--- src/rtl/regfile_wb_sched.sv ---
// Write-port scheduler for the GPR file: arbitrates two write-back
// sources and keeps the per-register busy scoreboard for ID hazards.
`ifndef GPR_ADDR_SPACE
`define GPR_ADDR_SPACE 5
`endif
`ifndef GPR_WIDTH
`define GPR_WIDTH 32
`endif
`ifndef GPR_NUM
`define GPR_NUM 32
`endif

module regfile_wb_sched #(
  parameter int ADDR_W       = `GPR_ADDR_SPACE,
  parameter int DATA_W       = `GPR_WIDTH,
  parameter int NREG         = `GPR_NUM,
  parameter int STARVE_LIMIT = 4
) (
  input  logic              clk_i,
  input  logic              rst_n_i,
  input  logic              iss_valid_i,
  input  logic [ADDR_W-1:0] iss_rs1_i,
  input  logic [ADDR_W-1:0] iss_rs2_i,
  input  logic [ADDR_W-1:0] iss_rd_i,
  input  logic              iss_rd_we_i,
  input  logic              iss_use_rs2_i,
  output logic              iss_stall_o,
  input  logic              wba_valid_i,
  input  logic [ADDR_W-1:0] wba_addr_i,
  input  logic [DATA_W-1:0] wba_data_i,
  output logic              wba_ready_o,
  input  logic              wbb_valid_i,
  input  logic [ADDR_W-1:0] wbb_addr_i,
  input  logic [DATA_W-1:0] wbb_data_i,
  output logic              wbb_ready_o,
  output logic [ADDR_W-1:0] rd_addr_o,
  output logic [DATA_W-1:0] rd_val_o,
  output logic              rd_we_o,
  output logic [NREG-1:0]   busy_o
);

  localparam int CNT_W = $clog2(STARVE_LIMIT + 1);

  logic [NREG-1:0]   busy_q, busy_d;
  logic [CNT_W-1:0]  cnt_q, cnt_d;
  logic              we_q, we_d;
  logic [ADDR_W-1:0] addr_q, addr_d;
  logic [DATA_W-1:0] val_q, val_d;

  logic              force_b;
  logic              grant;
  logic              issue;
  logic [ADDR_W-1:0] g_addr;
  logic [DATA_W-1:0] g_data;

  // x0 and out-of-range indices never read as busy
  function automatic logic is_busy(
    input logic [NREG-1:0]   b,
    input logic [ADDR_W-1:0] a
  );
    logic r;
    r = 1'b0;
    for (int i = 1; i < NREG; i++)
      if (a == ADDR_W'(i)) r = b[i];
    return r;
  endfunction

  assign iss_stall_o = iss_valid_i & (
    is_busy(busy_q, iss_rs1_i) |
    (iss_use_rs2_i & is_busy(busy_q, iss_rs2_i)) |
    (iss_rd_we_i & is_busy(busy_q, iss_rd_i)));

  assign issue = iss_valid_i & ~iss_stall_o & iss_rd_we_i &
                 (iss_rd_i != '0);

  assign force_b = wbb_valid_i &
                   (cnt_q == CNT_W'(STARVE_LIMIT));
  assign wba_ready_o = wba_valid_i & ~force_b;
  assign wbb_ready_o = wbb_valid_i & (~wba_valid_i | force_b);
  assign grant = wba_ready_o | wbb_ready_o;
  assign g_addr = wba_ready_o ? wba_addr_i : wbb_addr_i;
  assign g_data = wba_ready_o ? wba_data_i : wbb_data_i;

  always_comb begin
    cnt_d = cnt_q;
    if (!wbb_valid_i || wbb_ready_o)
      cnt_d = '0;
    else if (cnt_q != CNT_W'(STARVE_LIMIT))
      cnt_d = cnt_q + 1'b1;
  end

  always_comb begin
    we_d   = grant & (g_addr != '0);
    addr_d = grant ? g_addr : addr_q;
    val_d  = grant ? g_data : val_q;
  end

  // clear before set so a same-edge issue to that index wins
  always_comb begin
    busy_d = busy_q;
    for (int i = 1; i < NREG; i++) begin
      if (grant && g_addr == ADDR_W'(i)) busy_d[i] = 1'b0;
      if (issue && iss_rd_i == ADDR_W'(i)) busy_d[i] = 1'b1;
    end
    busy_d[0] = 1'b0;
  end

  always_ff @(posedge clk_i) begin
    if (!rst_n_i) begin
      busy_q <= '0;
      cnt_q  <= '0;
      we_q   <= 1'b0;
      addr_q <= '0;
      val_q  <= '0;
    end else begin
      busy_q <= busy_d;
      cnt_q  <= cnt_d;
      we_q   <= we_d;
      addr_q <= addr_d;
      val_q  <= val_d;
    end
  end

  assign rd_we_o   = we_q;
  assign rd_addr_o = addr_q;
  assign rd_val_o  = val_q;
  assign busy_o    = busy_q;

endmodule

--- config.mk ---
export PLATFORM = ihp-sg13g2
export DESIGN_NAME = regfile_wb_sched
export DESIGN_NICKNAME = d
export VERILOG_FILES = /design/src/rtl/regfile_wb_sched.sv
export SDC_FILE = /design/constraint.sdc
export NUM_CORES = 1
export LEC_CHECK = 0
export CAP_MARGIN = 5
export CORE_MARGIN = 25
export CORE_UTILIZATION = 35
export CTS_BUF_LIST = sg13g2_buf_8
export DETAILED_ROUTE_END_ITERATION = 12
export DONT_BUFFER_PORTS = 1
export HOLD_SLACK_MARGIN = 0.15
export PLACE_DENSITY = 0.62
export SLEW_MARGIN = 20
export SYNTH_ARGS = -nofsm -noshare
export SYNTH_HDL_FRONTEND = slang
export SYNTH_SLANG_ARGS = --single-unit
export TNS_END_PERCENT = 5
--- constraint.sdc ---
create_clock -name clk_i -period 1.5 [get_ports clk_i]
set_input_delay 0.15 -clock clk_i [delete_from_list [all_inputs] [get_ports clk_i]]
set_output_delay 0.15 -clock clk_i [all_outputs]
set_load 0.02 [all_outputs]
==> results of run 1 <==
[critical path: cells and delay by family (launching register included)]
family | cells | cell delay [ns]
AO/OA/AOI/OAI | 5 | 0.59
buffers and inverters | 1 | 0.11
flip-flops | 1 | 0.31
AND/OR/NAND/NOR | 1 | 0.11
[metal layers]
| layer | track usage, % | part of all wire (%) | vias up |
|---|---|---|---|
| Metal1 | - | - | 2834 |
| Metal2 | 19.8 | 48 | 2802 |
| Metal3 | 14.2 | 48 | 194 |
| Metal4 | 0.347 | 4.6 | 0 |
| Metal5 | 0 | 0 | - |
[through the flow]
stage	utilization, %	setup WS (ns)	power [mW]
after detailed placement	38.4	0.0319	3.18
after floorplan	-	0.168	3.14
after global placement	38.4	0.0126	3.18
final	45.9	-0.00244	4.74
after CTS	45.5	0.00209	4.73
after global routing	45.9	-0.104	4.89
[power groups by stage]
stage          Sequential (mW)  Clock (mW)  Combinational (mW)
6_report                  2.77        1.39               0.582
5_1_grt                   2.77        1.49               0.630
4_1_cts                   2.77        1.42               0.542
3_5_place_dp              2.79           0               0.390
3_3_place_gp              2.79           0               0.390
2_1_floorplan             2.76           0               0.376
[cells in the final DEF, fill, tap and decap left out, types with 21 or more instances in the layout]
master,synthesis,layout
and2_1,46,45
a21oi_1,91,89
nor3_1,21,21
nand2_1,82,82
dlygate4sd3_1,0,81
tiehi,1,72
nor2b_1,29,29
o21ai_1,71,71
buf_8,13,22
buf_2,11,21
buf_1,23,74
dfrbpq_1,72,63
nor2_1,52,52
nand3_1,27,27
nand4_1,34,34
[cell type report]
cell class,count,area (um^2),share of cell area (%)
clock inverters,8,43.5,0.366
clock buffers,17,401,3.37
multi-input cells,537,5020,42.2
inverters,18,109,0.914
flip-flops and latches,72,3540,29.8
tie cells,73,530,4.45
repair buffers,187,2260,18.9
[cell families (layout without fill, tap and decap cells)]
group	count (synthesis)	in the layout
buffers and inverters	73	230
and+or+nand+nor	334	334
muxes	7	7
xor gates and xnor gates	2	2
DFF	72	72
AOI/OAI and AO/OA	194	194
other	2	73
[registers in the layout, summed over array words and instances, names as in the netlist]
| signal | count |
|---|---|
| rd_val_o | 32 |
| cnt_q | 3 |
| rd_we_o | 1 |
| busy_o | 31 |
| rd_addr_o | 5 |
[what timing repair did]
| item | CTS | global route |
|---|---|---|
| setup buffers | 3 | 0 |
| gates resized for setup | 12 | 18 |
| hold endpoints to repair | 71 | 0 |
| endpoints found under the setup margin | 2 | 51 |
| hold buffers | 82 | 0 |
| pin swaps | 6 | 7 |
[path summary, 6_finish.rpt]
check	start	endpoint	slack, ns	cells after the start
worst min register to register	cnt_q[0]$_SDFFE_PP0P_	cnt_q[0]$_SDFFE_PP0P_	0.33	1
worst min-delay path	iss_rd_i[4]	busy_o[11]$_SDFFE_PN0P_	0.15	3
worst max-delay path	busy_o[22]$_SDFFE_PN0P_	iss_stall_o	-0.002	7
worst max register to register	busy_o[22]$_SDFFE_PN0P_	busy_o[5]$_SDFFE_PN0P_	0.01	8
==> summary.md, run 1 <==
| Metric | Value |
|---|---|
| Status | finished with violations |
| Failing checks | fanout limit, setup timing |
| I/O Buffers | 0 |
| Tapcells | 0 |
| Final instance area | 11900 um^2 |
| Most common cell in the synthesized netlist | a21oi_1 |
| Hold Vio Cnt, Final | 0 |
| Clock power share | 29.3% |
| CTS max path bufs | 2 |
| Xor and xnor fraction of the mapped netlist area | 0.309% |
| Internal | ~3.8 mW |
| # setup viols final | 1 |
| Post-DP HPWL | 21.0 mm |
| Layout area overhead | 26.7% |
| Pin count of the biggest net entering global routing | 32 |
| FILL cells | 1588 |
| Compound-gate portion of the synthesized area | 19.8% |
| Starting Density | 36.3% |
| IO Pins | 169 |
| Antenna viol nets, final | 0 |
| Total negative setup slack | -0.00244 ns |
| DRC Markers | 0 |
| Syn_area_per_cell | 13.7 um^2 |
| Leak | around 940 nW |
| CP Launch Type | register |
| Clock skew | between 0.003 and 0.004 ns |
| Final worst slack | -0.00244 ns |
| CTS tree | built |
| Synth warn | 1 |
| Min Tclk post-route | 1.50 ns |
| DRT Wirelength | 29.7 mm |
| Share of cells above drive strength 1 | just under 9% |
| WL Metal2 | 14.2 mm |
| Worst-path cell chain | a22oi_1 -> a21o_1 -> a22oi_1 -> a221oi_1 -> buf_8 -> nand2b_1 -> a21oi_2 |
| Vias in the first global route | between 5000 and 6000 |
| Synth top cells by count | a21oi_1, nand2_1, dfrbpq_1 |
| Fmax | 666 MHz |
| Die width | between 200 and 250 um |
| Starting DRC count in detailed routing | approximately 440 |
| Synth cell types | 39 |
| Gpl congestion | 0.599 |
| Max-fanout violation count | 1 |
| Top post-synthesis cells by area | dfrbpq_1, a21oi_1, o21ai_1, nand2_1, and2_1 |
| Yosys reg bits | a little over 70 |
| Placed inst area | 9960 um^2 |
| Hold crit path type | in2reg |
| Post-synth top area cell | dfrbpq_1 |
| CP max FO | 7 |
| Logic pwr share | 12.3% |
| Post-synth top flop | dfrbpq_1 |
| First-pass DRT Iterations | 4 |
| Worst skew pair latency | 0.23 ns |
| Die height | 214 um |
| Congestion Overflow GR | 0 |
| Maximum vdd drop | 7.06 mV |
| Pwr per Cell Area | 398 nW/um^2 |
| Slew HR | 84.0% |
| Worst Path Arrival | roughly 1.4 ns |
| RSZ-0062 raised after global routing | true |
| Total die area | roughly 46000 um^2 |
| Share of the synthesized area in the top cell type | 37.5% |
| Tot GR Track Use | 8.44% |
| Tcrit/Tclk final | 100% |
| Routed wl Metal3 | 14.2 mm |
| Core Rows | 42 |
| CTS H-tree lvls | 4 |
| Via count | roughly 5800 |
| Largest family of logic cells by synthesized area | simple AND/OR/NAND/NOR gates |
| Via-per-instance ratio | 6.39 |
| Worst EP required | 1.35 ns |
| Clock sink count | 72 |
| Initial antenna violation count | 0 |
| Clk root buf | buf_8 |
| Mapped Cells | 684 |
| Crit-path max cell delay | 0.31 ns |
| Simple-gate share of the synthesized area | 31.5% |
| WS Path Type | reg2out |
| Sequential power share | 58.4% |
| Psw | around 930 uW |
| Wire per inst | 32.6 um |
| Sw Ratio | 19.7% |
| Crit. End Element | output port |
| CTS clk-pin slew, worst paths | 0.03 ns |
| Cts bufs inserted | 17 |
| Cell mode on critical path | a22oi_1 |
| Worst Max-Slew Pin Slew | 0.401 ns |
| Critical path's slowest cell | dfrbpq_1 |
| Final Slew Violations | 0 |
| CORE AREA | 25900 um^2 |
| Hold WS | 0.150 ns |
| Inserted Diodes | 0 |
| Seq/Total Area, Yosys | 37.5% |
| Synthesized cell area | 9400 um^2 |
| Metal4 WL | 1.37 mm |
| Cell Count, Final, Fillers Out | around 900 |
| Nets | roughly 1000 |
| Fraction of synthesized area in multiplexers | 1.56% |
| First-pass GRT wire length | 42.9 mm |
| Max Cap Viol | 0 |
| Post-placement cell count | 794 |
No activity file was read; power rests on OpenSTA's default activity.
==> run 2, diff against run 1 <==
- CELL_PAD_IN_SITES_DETAIL_PLACEMENT: default -> 1
- CELL_PAD_IN_SITES_GLOBAL_PLACEMENT: default -> 2
- CTS_CLUSTER_DIAMETER: default -> 40
- PLACE_DENSITY: 0.62 -> 0.87
==> run 2 against run 1 <==
Compared with the run above: count of clock-buffer cells in the layout unchanged; the flow still finishes with violations (fanout limit, setup timing); clock power about the same; global-route usage increased by 1.5 points; critical path type unchanged; die area unchanged; highest routed layer is now Metal5; clock skew increased by 0.0020 ns; worst setup slack got worse by 0.049 ns; wire length increased by 17%; critical path depth increased by 2; sequential power about the same; via count increased by 5.4%; cell area increased by 1.2%; flip-flop and latch count unchanged; critical endpoint unchanged.
==> summary.md, run 2 (synthesis results as in run 1) <==
| Metric | Value |
|---|---|
| Wire per inst | 37.9 um |
| Starting Density | a little over a third |
| First-pass GRT wire length | 49.9 mm |
| Antenna viol nets, final | 0 |
| Internal | approximately 3.8 mW |
| Max Cap Viol | 0 |
| Min Tclk post-route | 1.55 ns |
| DRT Wirelength | 34.7 mm |
| Clk root buf | buf_8 |
| Nets | between 1000 and 1500 |
| Share of cells above drive strength 1 | 10.6% |
| Final instance area | 12100 um^2 |
| Vias in the first global route | between 6000 and 7000 |
| Critical path's slowest cell | a221oi_1 |
| Logic pwr share | 13.0% |
| Via count | 6147 |
| CTS tree | built |
| Final worst slack | -0.0518 ns |
| Hold Vio Cnt, Final | 0 |
| Die height | 214 um |
| Starting DRC count in detailed routing | about 410 |
| Worst-path cell chain | inv_4 -> o21ai_1 -> a221oi_1 -> a22oi_1 -> a221oi_1 -> buf_4 -> buf_8 -> nand2b_1 -> a21oi_2 |
| Sw Ratio | between 20% and 30% |
| Worst skew pair latency | approximately 0.23 ns |
| CP Buf/Inv Count | 3 |
| Maximum vdd drop | around 6.5 mV |
| WL Metal2 | 16.8 mm |
| Placed inst area | 9960 um^2 |
| CP Launch Type | register |
| Hold crit path type | in2reg |
| Total negative setup slack | -0.294 ns |
| Post-DP HPWL | 23.8 mm |
| Metal4 WL | 1.85 mm |
| Inserted Diodes | 0 |
| Tcrit/Tclk final | 103% |
| CP Depth | 9 |
| Via-per-instance ratio | 6.72 |
| First-pass DRT Iterations | 4 |
| Tapcells | 0 |
| Final Slew Violations | 0 |
| Cell Count, Final, Fillers Out | 915 |
| Congestion Overflow GR | 0 |
| Commonest non-fill, non-tap cell in the layout | a21oi_1 |
| Die width | 214 um |
| Cts bufs inserted | 17 |
| Max-fanout violation count | 1 |
| Crit-path max cell delay | 0.21 ns |
| Clock power share | 29.2% |
| WS Path Type | reg2out |
| Sequential power share | between 50 and 60% |
| Status | finished with violations |
| Highest-count cells in the layout ignoring fill and taps | a21oi_1, dlygate4sd3_1, nand2_1 |
| Psw | 977 uW |
| Initial antenna violation count | 0 |
| Worst Path Arrival | 1.40 ns |
| Hold path depth | 3 |
| Routed wl Metal3 | between 15 and 20 mm |
| DRC Markers | 0 |
| RSZ-0062 raised after global routing | true |
| Layout area overhead | 28.2% |
| Clock skew | approximately 0.0055 ns |
| Core Rows | 42 |
| Gpl congestion | 0.625 |
| Worst EP required | 1.35 ns |
| # setup viols final | 13 |
| Pwr per Cell Area | approximately 400 nW/um^2 |
| Pin count of the biggest net entering global routing | 29 |
| Max reg flops | 32 |
| Cell mode on critical path | a221oi_1 |
| Crit path max-delay family | compound AO/OA/AOI/OAI gates |
| Tot GR Track Use | about a tenth |
| Fmax | 644 MHz |
| IO Pins | around 170 |
| CTS H-tree lvls | 4 |
| Failing checks | fanout limit, setup timing |
| Total die area | between 40000 and 50000 um^2 |
| Worst R2R Path Depth | 10 |
| Post-placement cell count | 794 |
| Pre-CTS setup slack | -0.0789 ns |
| Crit. End Element | output port |
| CORE AREA | 25900 um^2 |
| CTS clk-pin slew, worst paths | 0.03 ns |
| Worst Max-Slew Pin Slew | 0.374 ns |
| Final Power | 4.79 mW |
| CTS max path bufs | 2 |
| CP max FO | 3 |
| Slew HR | ~85% |
| I/O Buffers | 0 |
| Clock sink count | 72 |
| Leak | 847 nW |
## run 2: routing by layer
layer | part of all wire [%] | track usage (%)
Metal2 | 48 | 24.1
Metal3 | 46 | 16.1
Metal4 | 5.3 | 0.309
Metal5 | 0.052 | 0
## run 2: path summary, 6_finish.rpt
path	startpoint	endpoint	slack, ns
worst min register to register	cnt_q[1]$_SDFFE_PP0P_	cnt_q[0]$_SDFFE_PP0P_	0.33
worst max register to register	busy_o[18]$_SDFFE_PN0P_	busy_o[5]$_SDFFE_PN0P_	-0.05
worst max-delay path	busy_o[18]$_SDFFE_PN0P_	iss_stall_o	-0.05
worst min-delay path	iss_rd_i[2]	busy_o[11]$_SDFFE_PN0P_	0.15
## run 2: final cells by class
| cell class | instances | area (um^2) |
|---|---|---|
| fill | 1863 | 13900 |
| multi-input combinational | 537 | 5050 |
| sequential | 72 | 3560 |
| timing repair buffer | 190 | 2350 |
| tie | 73 | 530 |
| clock buffer | 17 | 401 |
| inverter | 18 | 112 |
| clock inverter | 8 | 43.5 |
## run 2: repair_timing
item                                    4_1_cts  5_1_grt
pin swaps                                    11       17
resized for setup                            19       37
setup buffers                                 3        0
hold endpoints to repair                     68        0
endpoints found under the setup margin       45       63
hold buffers                                 84        0
## run 2: power by group through the flow
stage                     clock network (mW)  registers [mW]  logic, mW
after floorplan                            0            2.76      0.376
after global placement                     0            2.79      0.387
after detailed placement                   0            2.79      0.404
after CTS                               1.42            2.77      0.564
after global routing                    1.49            2.78      0.671
final                                   1.40            2.77      0.625
## run 2: worst min-delay path, delay by kind of cell
family | cells | cell delay [ns]
compound gates | 1 | 0.06
simple gates | 2 | 0.13
## run 2: metrics by stage
stage | util (%) | hold WS, ns
after detailed placement | 38.4 | 0.288
after CTS | 45.8 | 0.150
after global placement | 38.4 | 0.273
after floorplan | - | 0.260
after global routing | 46.5 | 0.155
final | 46.5 | 0.146
==> run 3, diff against run 2 <==
- SKIP_LAST_GASP: default -> 1
==> run 3 against run 2 <==
Compared with the run above: the flow still finishes with violations (fanout limit, setup timing); flip-flop and latch count is the same; cell area decreased by 0.24%; via count is 0.34% lower; combinational power decreased by 1%; utilization decreased by 0.11 points; power down 0.15%; wire length increased by 0.45%; clock skew decreased by 0.00057 ns.
==> summary.md, run 3 (synthesis results as in run 1) <==
| Metric | Value |
|---|---|
| Status | finished with violations |
| Failing checks | fanout limit, setup timing |
| Total negative setup slack | -1.07 ns |
| Worst Path Arrival | 1.66 ns |
| Crit-path max cell delay | around 0.20 ns |
| Pwr per Cell Area | 398 nW/um^2 |
| Psw | around 980 uW |
| Final Power | 4.78 mW |
| RR Endpoint | busy_o[19]$_SDFFE_PN0P_ |
| Die width | 214 um |
| Gpl congestion | 0.625 |
| Maximum vdd drop | around 8 mV |
| Congestion Overflow GR | 0 |
| CP Launch Type | register |
| Worst skew pair latency | 0.23 ns |
| Reg2reg start | busy_o[18]$_SDFFE_PN0P_ |
| Clk root buf | buf_8 |
| Min Tclk post-route | 1.57 ns |
| Total die area | ~46000 um^2 |
| Vias in the first global route | 6165 |
| Internal | around 3.8 mW |
| # setup viols final | 27 |
| Clock skew | 0.00489 ns |
| Die height | 214 um |
| Routed wl Metal3 | around 16 mm |
| Highest-count cells in the layout ignoring fill and taps | a21oi_1, dlygate4sd3_1, nand2_1 |
| Worst EP required | 1.59 ns |
| Metal4 WL | 1.95 mm |
| Worst-path cell chain | buf_2 -> a221oi_1 -> nor3_1 -> nor4_2 -> a221oi_1 -> or3_1 -> buf_8 -> buf_2 -> o21ai_1 |
| Layout area overhead | 27.9% |
| Starting DRC count in detailed routing | 400 |
| Hold Crit Start | iss_rd_i[2] |
| Leak | 846 nW |
| Pin count of the biggest net entering global routing | 29 |
| Critical path's slowest cell | dfrbpq_2 |
| RSZ-0062 raised after global routing | true |
| Hold path depth | 3 |
| First-pass DRT Iterations | 4 |
| CTS max path bufs | 2 |
| Final core occ | a little under half |
| Share of cells above drive strength 1 | under 10% |
| Crit. End Element | register |
| DRC Markers | 0 |
| Via-per-instance ratio | 6.67 |
| Post-DP HPWL | 23.8 mm |
| Antenna viol nets, final | 0 |
| Slew HR | 85.1% |
| Cts bufs inserted | 17 |
| Logic pwr share | 12.9% |
| Core Rows | 42 |
| CTS clk-pin slew, worst paths | 0.03 ns |
| Initial antenna violation count | 0 |
| Sw Ratio | between 20% and 30% |
| WL Metal2 | 16.9 mm |
| Clock sink count | 72 |
| Commonest non-fill, non-tap cell in the layout | a21oi_1 |
| Flop2flop setup slack | -0.07 ns |
| Worst Hold End | busy_o[11]$_SDFFE_PN0P_ |
| Final Slew Violations | 0 |
| DRT Wirelength | 34.9 mm |
| Nets | around 1000 |
| Hold Vio Cnt, Final | 0 |
| Max reg flops | 32 |
| Max-fanout violation count | 1 |
| CTS tree | built |
| Final worst slack | -0.0714 ns |
| First-pass GRT wire length | 50.3 mm |
| Worst Max-Slew Pin Slew | 0.373 ns |
| Clock power share | 29.2% |
| Worst R2R Path Depth | 9 |
| Hold WS | 0.145 ns |
| Tapcells | 0 |
| Fmax | 636 MHz |
| Hold crit path type | in2reg |
| Via count | 6126 |
| IO Pins | 169 |
| Inserted Diodes | 0 |
| Max Cap Viol | 0 |
| I/O Buffers | 0 |
| CORE AREA | 25900 um^2 |
| CP max FO | 8 |
| Sequential power share | about 58% |
| Starting Density | roughly 36% |
| Wire per inst | around 38 um |
| WS Path Type | reg2reg |
| Tot GR Track Use | 10.0% |
| Tcrit/Tclk final | 105% |
| CTS H-tree lvls | 4 |
-- run 3: changes by cell type in the layout (fill, tap and decap cells not counted), moves of 2 or more --
cell and change:
nand2b_1 +3, buf_1 +4, dfrbpq_2 -5, dlygate4sd3_1 +3, buf_2 +2, dfrbpq_1 +5, buf_4 -6, nand2b_2 -3
-- run 3: worst max-delay path by stage --
stage	start	to
final	busy_o[18]$_SDFFE_PN0P_	busy_o[19]$_SDFFE_PN0P_
after global routing	busy_o[18]$_SDFFE_PN0P_	iss_stall_o
after CTS	busy_o[18]$_SDFFE_PN0P_	iss_stall_o
after detailed placement	cnt_q[2]$_SDFFE_PP0P_	rd_val_o[21]$_SDFFE_PN0P_
after global placement	busy_o[25]$_SDFFE_PN0P_	busy_o[2]$_SDFFE_PN0P_
after floorplan	busy_o[18]$_SDFFE_PN0P_	iss_stall_o
-- run 3: critical path, delay by kind of cell (launching register included) --
kind / cells / cell delay, ns
and+or+nand+nor: 3 / 0.47
AOI/OAI and AO/OA: 3 / 0.44
buffers and inverters: 3 / 0.34
DFF: 1 / 0.20
-- run 3: per-stage QoR --
step	cells	setup slack, ns	area [um^2]
after floorplan	755	0.168	9910
after global placement	794	0.00129	9960
after detailed placement	794	-0.0789	9960
after CTS	909	-0.0544	11900
after global routing	918	-0.140	12000
final	918	-0.0714	12000
-- run 3: power by group through the flow --
stage	sequential, mW	clock, mW	combinational [mW]
6_report	2.77	1.40	0.617
5_1_grt	2.77	1.50	0.665
4_1_cts	2.77	1.42	0.565
3_3_place_gp	2.79	0	0.387
3_5_place_dp	2.79	0	0.404
2_1_floorplan	2.76	0	0.376
-- run 3: routing by layer --
metal | share of wire, % | GRT usage (%)
Metal2 | 48 | 24.5
Metal5 | 0.095 | 0
Metal4 | 5.6 | 0.318
Metal3 | 46 | 16.1
-- run 3: area by class of cell --
type | count | area (um^2)
inverter | 18 | 112
clock inverter | 8 | 43.5
sequential | 72 | 3550
fill | 1875 | 13900
timing repair buffer | 193 | 2360
tie | 73 | 530
multi-input combinational | 537 | 5030
clock buffer | 17 | 401
-- run 3: timing repair --
action | in CTS | in global routing
hold buffers | 87 | 0
setup endpoints to repair | 45 | 66
gates resized for setup | 15 | 20
endpoints found under the hold margin | 68 | 0
setup buffers | 3 | 1
pin swaps | 7 | 8
